### src/rtl/ctrl_pkg.sv
// Shared types and constants for the multicycle datapath control unit.
// Ports: none (package).
// Holds the controller state enum, opcode/ALU encodings and the output bundle.
package ctrl_pkg;

  localparam int CTRL_ALU_OP_W = 3;
  localparam int CTRL_OPCODE_W = 3;

  typedef enum logic [3:0] {
    FETCH  = 4'd0,
    DECODE = 4'd1,
    MEM_RD = 4'd2,
    WB_MEM = 4'd3,
    MEM_WR = 4'd4,
    JMP    = 4'd5,
    BR     = 4'd6,
    EXE_R  = 4'd7,
    EXE_I  = 4'd8,
    WB_ALU = 4'd9
  } state_t;

  localparam logic [CTRL_OPCODE_W-1:0] OP_LOAD  = 3'b000;
  localparam logic [CTRL_OPCODE_W-1:0] OP_STORE = 3'b001;
  localparam logic [CTRL_OPCODE_W-1:0] OP_JUMP  = 3'b010;
  localparam logic [CTRL_OPCODE_W-1:0] OP_BZ    = 3'b011;
  localparam logic [CTRL_OPCODE_W-1:0] OP_ALU   = 3'b100;
  localparam logic [CTRL_OPCODE_W-1:0] OP_ADDI  = 3'b101;

  localparam logic [CTRL_ALU_OP_W-1:0] ALU_ADD   = 3'b000;
  localparam logic [CTRL_ALU_OP_W-1:0] ALU_SUB   = 3'b001;
  localparam logic [CTRL_ALU_OP_W-1:0] ALU_AND   = 3'b010;
  localparam logic [CTRL_ALU_OP_W-1:0] ALU_OR    = 3'b011;
  localparam logic [CTRL_ALU_OP_W-1:0] ALU_NOT   = 3'b100;
  localparam logic [CTRL_ALU_OP_W-1:0] ALU_PASSB = 3'b101;

  // Every control line the datapath consumes, in one packed bundle.
  typedef struct packed {
    logic                     pc_write;
    logic                     pc_write_cond;
    logic                     ir_write;
    logic                     mem_read;
    logic                     mem_write;
    logic                     sel_adr_pc;
    logic                     sel_adr_ir;
    logic                     sel_alu_reg;
    logic                     sel_alu_imm;
    logic                     sel_dst_ir;
    logic                     sel_dst_r0;
    logic                     sel_wr_alu;
    logic                     sel_wr_mem;
    logic                     sel_wr_imm;
    logic                     rf_write;
    logic [CTRL_ALU_OP_W-1:0] alu_op;
    logic                     busy;
  } ctrl_out_t;

  // Reg-reg function field to ALU operation; the two unused codes fall back to add.
  function automatic logic [CTRL_ALU_OP_W-1:0] func_to_alu(input logic [2:0] f);
    return (f > ALU_PASSB) ? ALU_ADD : f;
  endfunction

endpackage

### src/rtl/ctrl_output_decoder.sv
// Purpose: state -> control bundle decode; the only place selects are driven.
// Latency: combinational, zero cycles.
// Backpressure: mem_ready only gates the FETCH-cycle IR/PC loads.
// Ports: i_state (current FSM state), i_func (IR[12:10]), i_mem_ready, o_ctrl (bundle).
module ctrl_output_decoder
  import ctrl_pkg::*;
(
  input  state_t     i_state,
  input  logic [2:0] i_func,
  input  logic       i_mem_ready,
  output ctrl_out_t  o_ctrl
);

  always_comb begin
    o_ctrl      = '0;
    o_ctrl.busy = 1'b1;
    unique case (i_state)
      FETCH: begin
        o_ctrl.busy       = 1'b0;
        o_ctrl.sel_adr_pc = 1'b1;
        o_ctrl.mem_read   = 1'b1;
        o_ctrl.alu_op     = ALU_ADD;
        // IR and PC+1 only commit on the cycle the instruction word is delivered.
        o_ctrl.ir_write   = i_mem_ready;
        o_ctrl.pc_write   = i_mem_ready;
      end
      DECODE: ;
      MEM_RD: begin
        o_ctrl.sel_adr_ir = 1'b1;
        o_ctrl.mem_read   = 1'b1;
      end
      WB_MEM: begin
        o_ctrl.sel_wr_mem = 1'b1;
        o_ctrl.sel_dst_r0 = 1'b1;
        o_ctrl.rf_write   = 1'b1;
      end
      MEM_WR: begin
        o_ctrl.sel_adr_ir = 1'b1;
        o_ctrl.mem_write  = 1'b1;
      end
      JMP: o_ctrl.pc_write = 1'b1;
      BR: begin
        // The zero-flag qualification of the branch happens in the datapath.
        o_ctrl.alu_op        = ALU_SUB;
        o_ctrl.sel_alu_reg   = 1'b1;
        o_ctrl.pc_write_cond = 1'b1;
      end
      EXE_R: begin
        o_ctrl.sel_alu_reg = 1'b1;
        o_ctrl.alu_op      = func_to_alu(i_func);
      end
      EXE_I: begin
        o_ctrl.sel_alu_imm = 1'b1;
        o_ctrl.alu_op      = ALU_ADD;
      end
      WB_ALU: begin
        o_ctrl.sel_wr_alu = 1'b1;
        o_ctrl.sel_dst_ir = 1'b1;
        o_ctrl.rf_write   = 1'b1;
      end
      default: ;
    endcase
  end

endmodule

### src/rtl/multicycle_controller.sv
// Purpose: control FSM for the 8-bit multicycle datapath (state register + next state).
// Latency: LOAD/ALU 4 cycles, STORE/JUMP/BZ 3, NOP 2 with memory always ready.
// Backpressure: FETCH, MEM_RD and MEM_WR hold until mem_ready; reset forces all lines low.
// Ports: clk, rst (sync, active high), opcode, func, zero, mem_ready in;
//        PC/IR/memory/RF enables, mux selects, alu_op and busy out.
module multicycle_controller
  import ctrl_pkg::*;
#(
  parameter int ALU_OP_WIDTH = 3,
  parameter int OPCODE_WIDTH = 3
) (
  input  logic                    clk,
  input  logic                    rst,
  input  logic [OPCODE_WIDTH-1:0] opcode,
  input  logic [2:0]              func,
  input  logic                    zero,
  input  logic                    mem_ready,
  output logic                    pc_write,
  output logic                    pc_write_cond,
  output logic                    ir_write,
  output logic                    mem_read,
  output logic                    mem_write,
  output logic                    sel_adr_pc,
  output logic                    sel_adr_ir,
  output logic                    sel_alu_reg,
  output logic                    sel_alu_imm,
  output logic                    sel_dst_ir,
  output logic                    sel_dst_r0,
  output logic                    sel_wr_alu,
  output logic                    sel_wr_mem,
  output logic                    sel_wr_imm,
  output logic                    rf_write,
  output logic [ALU_OP_WIDTH-1:0] alu_op,
  output logic                    busy
);

  state_t    r_state;
  state_t    w_next;
  ctrl_out_t w_dec;
  ctrl_out_t w_out;
  logic      w_zero_unused;

  // The branch decision is taken by the datapath from pc_write_cond & zero.
  assign w_zero_unused = zero;

  always_ff @(posedge clk) begin
    if (rst) r_state <= FETCH;
    else     r_state <= w_next;
  end

  always_comb begin
    w_next = FETCH;
    unique case (r_state)
      FETCH:  w_next = mem_ready ? DECODE : FETCH;
      DECODE: begin
        case (opcode)
          OP_LOAD:  w_next = MEM_RD;
          OP_STORE: w_next = MEM_WR;
          OP_JUMP:  w_next = JMP;
          OP_BZ:    w_next = BR;
          OP_ALU:   w_next = EXE_R;
          OP_ADDI:  w_next = EXE_I;
          default:  w_next = FETCH;  // 11x decodes as a no-op
        endcase
      end
      MEM_RD: w_next = mem_ready ? WB_MEM : MEM_RD;
      WB_MEM: w_next = FETCH;
      MEM_WR: w_next = mem_ready ? FETCH : MEM_WR;
      JMP:    w_next = FETCH;
      BR:     w_next = FETCH;
      EXE_R:  w_next = WB_ALU;
      EXE_I:  w_next = WB_ALU;
      WB_ALU: w_next = FETCH;
      default: w_next = FETCH;
    endcase
  end

  ctrl_output_decoder u_dec (
    .i_state     (r_state),
    .i_func      (func),
    .i_mem_ready (mem_ready),
    .o_ctrl      (w_dec)
  );

  // Reset masks the bundle so an access in flight is dropped without a write.
  assign w_out = rst ? '0 : w_dec;

  assign pc_write      = w_out.pc_write;
  assign pc_write_cond = w_out.pc_write_cond;
  assign ir_write      = w_out.ir_write;
  assign mem_read      = w_out.mem_read;
  assign mem_write     = w_out.mem_write;
  assign sel_adr_pc    = w_out.sel_adr_pc;
  assign sel_adr_ir    = w_out.sel_adr_ir;
  assign sel_alu_reg   = w_out.sel_alu_reg;
  assign sel_alu_imm   = w_out.sel_alu_imm;
  assign sel_dst_ir    = w_out.sel_dst_ir;
  assign sel_dst_r0    = w_out.sel_dst_r0;
  assign sel_wr_alu    = w_out.sel_wr_alu;
  assign sel_wr_mem    = w_out.sel_wr_mem;
  assign sel_wr_imm    = w_out.sel_wr_imm;
  assign rf_write      = w_out.rf_write;
  assign alu_op        = ALU_OP_WIDTH'(w_out.alu_op);
  assign busy          = w_out.busy;

endmodule

### config.mk
export PLATFORM = asap7
export DESIGN_NAME = multicycle_controller
export DESIGN_NICKNAME = d
export VERILOG_FILES = /design/src/rtl/ctrl_pkg.sv /design/src/rtl/ctrl_output_decoder.sv /design/src/rtl/multicycle_controller.sv
export SDC_FILE = /design/constraint.sdc
export NUM_CORES = 1
export LEC_CHECK = 0
export ABC_AREA = 1
export BUFFER_PORTS_ARGS = -buffer_cell BUFx2_ASAP7_75t_R
export CAP_MARGIN = 10
export CORE_UTILIZATION = 34
export CORNER = TC
export CTS_CLUSTER_SIZE = 40
export DETAILED_ROUTE_END_ITERATION = 8
export GPL_TIMING_DRIVEN = 0
export SLEW_MARGIN = 10
export SYNTH_ARGS = -nofsm -noshare
export SYNTH_HDL_FRONTEND = slang
export SYNTH_HIERARCHICAL = 1
export SYNTH_MINIMUM_KEEP_SIZE = 0
export SYNTH_SLANG_ARGS = --single-unit
### constraint.sdc
# times in ps, capacitances in fF
create_clock -name clk -period 310 [get_ports clk]
set_input_delay 77.5 -clock clk [delete_from_list [all_inputs] [get_ports clk]]
set_output_delay 77.5 -clock clk [all_outputs]
set_load 0.5 [all_outputs]
==> impl_metrics.toml, run 1 <==
[yosys]
synth_comb_area_leader = "simple AND/OR/NAND/NOR gates"
synth.distinct_cells = 22
yosys.area_share.simple_pct = 61.23
synth_xor_area_share_pct = 1.507
synth_adder_area_share_pct = 0
synth_area_per_cell_um2 = 0.09855
ys_seq_area_share_pct = 10.96
synth_area_um2 = 10.64
synth_nets = 118
ys_seq_elements = 4
synthCells = 108
synth-compound-area-share_pct = 13.42
ys_warn_count = 33

[setup_path]
required_ps = 233
critPathArrivalTime_ps = 227
crit_type = "flop to output pin"
endpoint_kind = "output pin"
slowest_stage = "DFFHQNx1"
cp-start-kind = "flop"
path_cells = "INVx2 -> NOR2x2 -> INVx1 -> NOR2x1 -> BUFx2 -> AND2x2 -> BUFx2"
worst-path-max-fanout = 5
max_stage_delay_ps = 56
crit_top_cell = "BUFx2"

[placed_design]
dp_hpwl_um = 163.4
place.gp.congestion = 0.4809
dp_slack_ps = 20.11
numPortBuffers = 26
dp.cells = 174

[cells_and_area]
fill_cells = 183
stdcell_count = 191
reg_top3 = "r_state x4"
drive_above_1_share_pct = 58.28
largest-register = "r_state"
largest_reg_flops = 4
multi_input_area_um2 = 8.165
antenna_cells = 0
ff_latch_area_um2 = 1.181
nets = 163
area_growth_pct = 43.70

[drt]
viasPerCell = 4.518
wl_per_cell_um = 0.9843
wirelength_um = 188
dr.pass1.iters = 2
ant_nets = 0
vias = 863
drc_errors = 0
drt_iter0_drc = 5

[global_routing]
overflow = 0
grt_max_degree = 11
grt_pass1_vias = 867
grt_pass1_wl_um = 332
track_usage_pct = 4.313

[clock_network]
cts_buffers = 3
cts_tree = "built"
cts-root-buf = "BUFx2"
clk_latency_ps = 34
h-tree-depth = 1
clock-sinks = 4
clk_path_buf_depth = 2
clk_pin_slew_worst_paths_ps = 9

[power_and_ir_drop]
p_clk_share_pct = 19.1
p_leak_uw = 0.01604
switching_share_pct = 40.07
p_switching_uw = 32.32
power_density_nw_per_um2 = 5273
peakVddDrop_mv = 1.932
combPwrFrac_pct = 57.6
power_frac_seq_pct = 23.3
cellInternalPower_uw = 48.32

[timing]
min_period_ps = 304.6
hold_ws_ps = 85.51
fmaxAchievable_mhz = 3283
setup_ws_ps = 5.441
relSlewSlack_pct = 85.27
fin_worst_skew_ps = 1.092
setup-violations-final = 0
drv_slew = 0
finalCritPeriodShare_pct = 98.24
tns_ps = 0
hold_violations = 0
rsz0062_at_grt = "yes"
tightest_slew_ps = 47.13

[hold_path]
hp-class = "input pin to flop"

[outcome]
status = "complete, no violations"

[floorplan]
die_h_um = 7.595
core_um2 = 30.03
pin_count = 29
die_area_um2 = 57.68
die_x_um = 7.595
rows = 20
start_util_pct = 35.44

[job]
maxCapViolations = 0
critical path, delay by kind of cell, from the launching register on:
kind / cells / cell delay (ps)
buf+inv: 4 / 83
flops: 1 / 56
simple gates: 3 / 52
cell families after synthesis:
logic type      count (synthesis)
compound gates                 12
simple gates                   66
other cells                     1
xor+xnor                        1
flops                           4
buf+inv                        24
timing repair:
action                     in CTS  in global routing
cloned                          0                  0
gates resized for setup         2                  1
setup buffers                   6                  8
setup endpoints to repair      11                 11
hold buffers                    0                  0
cell type report:
cell class / instances / area share (%)
Inverter: 19 / 6.387
Clock buffer: 3 / 1.430
Timing Repair Buffer: 40 / 20.78
Tap cell: 40 / 7.626
Buffer: 5 / 2.383
Tie cell: 1 / 0.2860
Sequential cell: 4 / 7.722
Multi-Input combinational cell: 79 / 53.38
stage by stage:
stage / utilization, % / instance area [um^2] / total power (uW)
after floorplan: - / 10.64 / 50.77
after global placement: 45.63 / 13.71 / 58.80
after detailed placement: 45.63 / 13.71 / 59.11
after CTS: 48.40 / 14.54 / 76.50
after global routing: 50.92 / 15.29 / 84.62
final: 50.92 / 15.29 / 80.66
power by group through the flow:
stage	combinational [uW]	clock, uW	sequential (uW)
finish	46.4	15.4	18.8
global route	49.1	16.7	18.8
CTS	41.9	15.5	19.1
detailed placement	39.6	0	19.5
global placement	39.3	0	19.5
floorplan	31.4	0	19.4
synth_stat cells:
master / instances / area share, %
NOR3x1: 2 / 3.0
TIELOx1: 1 / 0.41
NAND3x1: 1 / 1.5
AOI21x1: 4 / 4.4
AND3x1: 4 / 3.3
INVx3: 1 / 0.68
XNOR2x2: 1 / 1.5
NOR2x1: 17 / 14
OR3x1: 2 / 1.6
OAI21x1: 4 / 4.4
BUFx2: 5 / 3.4
DFFHQNx1: 4 / 11
OAI22x1: 2 / 2.7
AND2x2: 19 / 16
NAND2x2: 4 / 5.5
AND2x4: 1 / 1.4
NAND2x1: 12 / 9.9
INVx4: 1 / 0.82
NOR2x2: 4 / 5.5
INVx2: 4 / 2.2
OA21x2: 2 / 1.9
INVx1: 13 / 5.3
cells in the final DEF, fill, tap and decap left out, drive strengths merged, types with 2 or more instances in the layout:
master / synthesis / layout
BUF: 5 / 48
NOR2: 21 / 21
AND2: 20 / 20
INV: 19 / 19
NAND2: 16 / 16
OAI21: 4 / 4
AOI21: 4 / 4
AND3: 4 / 4
DFFHQN: 4 / 4
OAI22: 2 / 2
OR3: 2 / 2
OA21: 2 / 2
NOR3: 2 / 2
layer usage:
metal	global-route usage, %	up-vias	routed length [um]
M1	-	407	-
M2	8.365	409	73
M3	9.338	34	90
M4	1.497	13	15
M5	1.747	0	9
M6	0	0	0
M7	0	-	0
path summary, 6_finish.rpt:
path | start | to | slack [ps] | depth (start not counted)
hold / removal | mem_ready | r_state[2]$_SDFF_PP0_ | 86 | 4
setup reg to reg | r_state[0]$_SDFF_PP0_ | r_state[0]$_SDFF_PP0_ | 99 | 8
hold reg to reg | r_state[0]$_SDFF_PP0_ | r_state[1]$_SDFF_PP0_ | 100 | 3
setup / recovery | r_state[3]$_SDFF_PP0_ | sel_dst_r0 | 5 | 7
(Power assumes the default switching activity.)
==> run 2, diff against run 1 <==
ABC_AREA = default   (was 1)
==> impl_metrics.toml, run 2 <==
[global_routing]
grt_pass1_wl_um = 319
gr-usage-m2_pct = 9.482
grt_use_m3_pct = 9.311
use_m4_pct = 1.950
grt_pass1_vias = 852
overflow = 0
track_usage_pct = 4.577
grt-busiest-layer = "M2"
grt_max_degree = 12

[drt]
ant_nets = 0
dr.pass1.iters = 3
viasPerCell = 5.055
vias = 834
wl_per_cell_um = 1.145
drt_iter0_drc = 12
wirelength_um = 189
m3_length_um = 89
wirelength_m2_um = 70
drc_errors = 0
m4_length_um = 15

[timing]
setup-violations-final = 0
min_period_ps = 302.6
hold_violations = 0
fmaxAchievable_mhz = 3305
rsz0062_at_grt = "no"
fin_worst_skew_ps = 1.257
relSlewSlack_pct = 88.63
tightest_slew_ps = 36.37
tns_ps = 0
drv_slew = 0
hold_ws_ps = 96.13
finalCritPeriodShare_pct = 97.60

[placed_design]
dp_hpwl_um = 152.9
place.gp.congestion = 0.4807
place_area_um2 = 12.36
numPortBuffers = 26

[yosys]
synthArstFlopShare_pct = 0
synth_nets = 103
ys_seq_elements = 4
ys_seq_area_share_pct = 12.46
synth-compound-area-share_pct = 17.91
yosys.cell_count.top_type = "AND2x2"
synth.area.top_cells = "AND2x2 (23%), DFFHQNx1 (12%), OA21x2 (6.5%)"
synthCells = 93
synth_area_um2 = 9.360
synth.distinct_cells = 25
yosysTopAreaCell = "AND2x2"
synth_ff_type = "DFFHQNx1"
ys_warn_count = 33
synth_adder_area_share_pct = 0
yosys.area_share.simple_pct = 50.93
synth_area_per_cell_um2 = 0.1006
synth_comb_area_leader = "simple AND/OR/NAND/NOR gates"
synth_top_cell_area_share_pct = 23.36
synth_xor_area_share_pct = 3.583
synthTopCellsByCount = "AND2x2 (25), INVx1 (11), OA21x2 (6)"

[power_and_ir_drop]
p_total_uw = 65.97
peakVddDrop_mv = 1.449
p_leak_uw = 0.01521
power_density_nw_per_um2 = 4983

[setup_path]
r2r_cells = 6
cp-start-kind = "flop"
required_ps = 233
critPathArrivalTime_ps = 225
endpoint_kind = "output pin"
worst-path-max-fanout = 5
crit_type = "flop to output pin"

[floorplan]
die_area_um2 = 52.50
pin_count = 29
die_x_um = 7.246
core_um2 = 26.59
die_h_um = 7.246
start_util_pct = 35.20
rows = 19

[cells_and_area]
reg_top3 = "r_state x4"
nets = 139
drive_above_1_share_pct = 75.59
fill_cells = 174
area_growth_pct = 41.44
mostFrequentLayoutCells = "BUFx2 (32), AND2x2 (24), BUFx3 (8)"
final_area_um2 = 13.24
antenna_cells = 0
largest_reg_flops = 4
final_common_cell = "BUFx2"
largest-register = "r_state"

[clock_network]
h-tree-depth = 1
clk_latency_ps = 34
clk_path_buf_depth = 2
cts-root-buf = "BUFx2"
ctsHoldBuffers = 0
clk_pin_slew_worst_paths_ps = 10
clock-sinks = 4
cts_tree = "built"
cts_buffers = 3

[outcome]
status = "complete, no violations"

[hold_path]
hp-class = "input pin to flop"
min_path_cells = 4

[job]
maxCapViolations = 0
run 2: worst max-delay path, cell delays in order (launching register included):
cell and delay (ps):
DFFHQNx1 61, INVx3 19, INVx3 13, AND2x4 20, AND5x1 40, AND2x2 21, BUFx3 16
run 2: logic make-up (layout without fill, tap and decap cells):
group | Yosys count | count (layout)
and+or+nand+nor | 48 | 48
buffers and inverters | 22 | 56
AOI/OAI and AO/OA | 16 | 16
DFF | 4 | 4
xor gates and xnor gates | 2 | 2
other | 1 | 1
run 2: area by class of cell:
| cell class | instances | area (um^2) | area share (%) |
|---|---|---|---|
| tap | 38 | 1.108 | 8.370 |
| tie | 1 | 0.04374 | 0.3304 |
| clock buffer | 3 | 0.2187 | 1.652 |
| inverter | 15 | 0.8894 | 6.718 |
| buffer | 6 | 0.5103 | 3.855 |
| multi-input combinational | 66 | 6.838 | 51.65 |
| sequential | 4 | 1.181 | 8.921 |
| timing repair buffer | 32 | 2.449 | 18.50 |
run 2: final timing paths:
check,endpoint,from,slack (ps)
max,alu_op[1],r_state[3]$_SDFF_PP0_,7
min,r_state[0]$_SDFF_PP0_,opcode[0],96
max reg2reg,r_state[2]$_SDFF_PP0_,r_state[1]$_SDFF_PP0_,96
min reg2reg,r_state[3]$_SDFF_PP0_,r_state[3]$_SDFF_PP0_,102
run 2: stage by stage:
stage,cells,setup WS [ps],utilization [%]
4_1_cts,164,2.486,49.07
3_3_place_gp,157,3.499,46.49
3_5_place_dp,157,3.616,46.49
5_1_grt,165,0.04768,49.78
2_1_floorplan,93,36.24,-
6_report,165,7.428,49.78
run 2: report_power, final:
group          leakage (uW)  switching [uW]  internal, uW
sequential         0.000941           0.793          16.8
combinational        0.0141            14.4          18.0
clock              0.000205            6.19          9.72
run 2: per-layer routing:
metal	share of wire [%]	vias to the layer above
M1	-	371
M2	37	405
M3	47	40
M4	7.9	18
M5	7.4	0
M6	0	0
M7	0	-
run 2: repair_timing:
item	4_1_cts	5_1_grt
endpoints found under the hold margin	0	0
setup endpoints to repair	16	6
gates resized for setup	8	8
pin swaps	0	1
setup buffers	4	2
==> run 3, diff against run 2 <==
RECOVER_POWER = 100   (was default)
==> impl_metrics.toml, run 3 (synthesis gave the netlist of run 2 again) <==
[power_and_ir_drop]
peakVddDrop_mv = 1.449
p_leak_uw = 0.01515
p_clk_share_pct = 24.2
p_switching_uw = 21.36
power_frac_seq_pct = 26.7
cellInternalPower_uw = 44.51
switching_share_pct = 32.42
power_density_nw_per_um2 = 4982
combPwrFrac_pct = 49.1

[cells_and_area]
multi_input_area_um2 = 6.838
nets = 139
antenna_cells = 0
final_util_pct = 49.73
ff_latch_area_um2 = 1.181
fill_cells = 175
final_area_um2 = 13.22
final_common_cell = "BUFx2"
drive_above_1_share_pct = 75.59
reg_top3 = "r_state x4"
largest-register = "r_state"
largest_reg_flops = 4
area_growth_pct = 41.28
mostFrequentLayoutCells = "BUFx2 (33), AND2x2 (24), INVx1 (7), BUFx3 (7), OA21x2 (6)"
stdcell_count = 165

[clock_network]
cts_buffers = 3
ctsHoldBuffers = 0
clk_latency_ps = 34
cts_tree = "built"
clock-sinks = 4
h-tree-depth = 1
clk_path_buf_depth = 2
clk_pin_slew_worst_paths_ps = 10
cts-root-buf = "BUFx2"

[global_routing]
grt_pass1_wl_um = 319
grt_pass1_vias = 852
overflow = 0
track_usage_pct = 4.577
grt_max_degree = 12

[timing]
finalCritPeriodShare_pct = 97.54
fin_worst_skew_ps = 1.257
setup-violations-final = 0
drv_slew = 0
fmaxAchievable_mhz = 3307
relSlewSlack_pct = 88.63
hold_violations = 0
hold_ws_ps = 96.13
tightest_slew_ps = 36.38
rsz0062_at_grt = "no"
tns_ps = 0
min_period_ps = 302.4

[setup_path]
cp-start-kind = "flop"
endpoint_kind = "output pin"
cp_num_buf_inv = 3
crit_type = "flop to output pin"
slowest_stage = "DFFHQNx1"
max_stage_delay_ps = 61
required_ps = 233
crit_top_cell = "INVx3"
r2r_cells = 6
critPathArrivalTime_ps = 225
cpLargestDelayFamily = "simple AND/OR/NAND/NOR gates"
path_cells = "INVx3 -> INVx3 -> AND2x4 -> AND5x1 -> AND2x2 -> BUFx3"
worst-path-max-fanout = 5
cp_num_cells = 6

[floorplan]
start_util_pct = 35.20
die_h_um = 7.246
rows = 19
die_area_um2 = 52.50
die_x_um = 7.246
pin_count = 29
core_um2 = 26.59

[outcome]
status = "complete, no violations"

[drt]
drc_errors = 0
drt_iter0_drc = 12
vias = 846
dr.pass1.iters = 4
viasPerCell = 5.127
ant_nets = 0
wl_per_cell_um = 1.145
wirelength_um = 189

[placed_design]
place.gp.congestion = 0.4807
place_area_um2 = 12.36
dp.cells = 157
numPortBuffers = 26
dp_hpwl_um = 152.9

[hold_path]
hp-class = "input pin to flop"
min_path_cells = 4

[job]
maxCapViolations = 0
run 3: cell type report:
class                           count  share of cell area, %
Buffer                              6                  3.859
Clock buffer                        3                  1.654
Inverter                           15                  6.725
Multi-Input combinational cell     66                  51.71
Sequential cell                     4                  8.931
Tap cell                           38                  8.379
Tie cell                            1                 0.3308
Timing Repair Buffer               32                  18.41
run 3: worst reg2reg max path: cells and delay by family, from the launching register on:
| kind | cells | stage delay (ps) |
|---|---|---|
| AOI/OAI and AO/OA | 3 | 95 |
| DFF | 1 | 51 |
| buffers and inverters | 2 | 49 |
| and+or+nand+nor | 1 | 23 |
run 3: stage by stage:
stage	total power, uW	setup WS [ps]
6_report	65.88	7.620
5_1_grt	68.60	0.04768
4_1_cts	64.92	2.486
3_5_place_dp	47.46	3.616
3_3_place_gp	47.29	3.499
2_1_floorplan	40.38	36.24
run 3: timing repair:
| item | CTS | global route |
|---|---|---|
| setup buffers | 4 | 2 |
| pin swaps | 0 | 1 |
| gates resized for setup | 8 | 8 |
| endpoints found under the setup margin | 16 | 6 |
run 3: worst paths after layout:
check | start | to | slack (ps)
setup reg to reg | r_state[1]$_SDFF_PP0_ | r_state[2]$_SDFF_PP0_ | 90
hold / removal | opcode[0] | r_state[0]$_SDFF_PP0_ | 96
setup / recovery | r_state[3]$_SDFF_PP0_ | alu_op[1] | 8
hold reg to reg | r_state[3]$_SDFF_PP0_ | r_state[3]$_SDFF_PP0_ | 103
run 3: metal layers:
layer  wire length [um]  GRT usage [%]  up-vias
M1                    -              -      371
M2                   69          9.482      407
M3                   86          9.311       50
M4                   18          1.950       18
M5                   14          1.578        0
M6                    0              0        0
M7                    0              0        -
run 3: power by group through the flow:
stage	clock, uW	combinational [uW]	sequential (uW)
6_report	15.9	32.4	17.6
5_1_grt	16.9	34.0	17.7
4_1_cts	16.0	31.4	17.5
3_5_place_dp	0	29.4	18.0
3_3_place_gp	0	29.3	18.0
2_1_floorplan	0	22.5	17.9
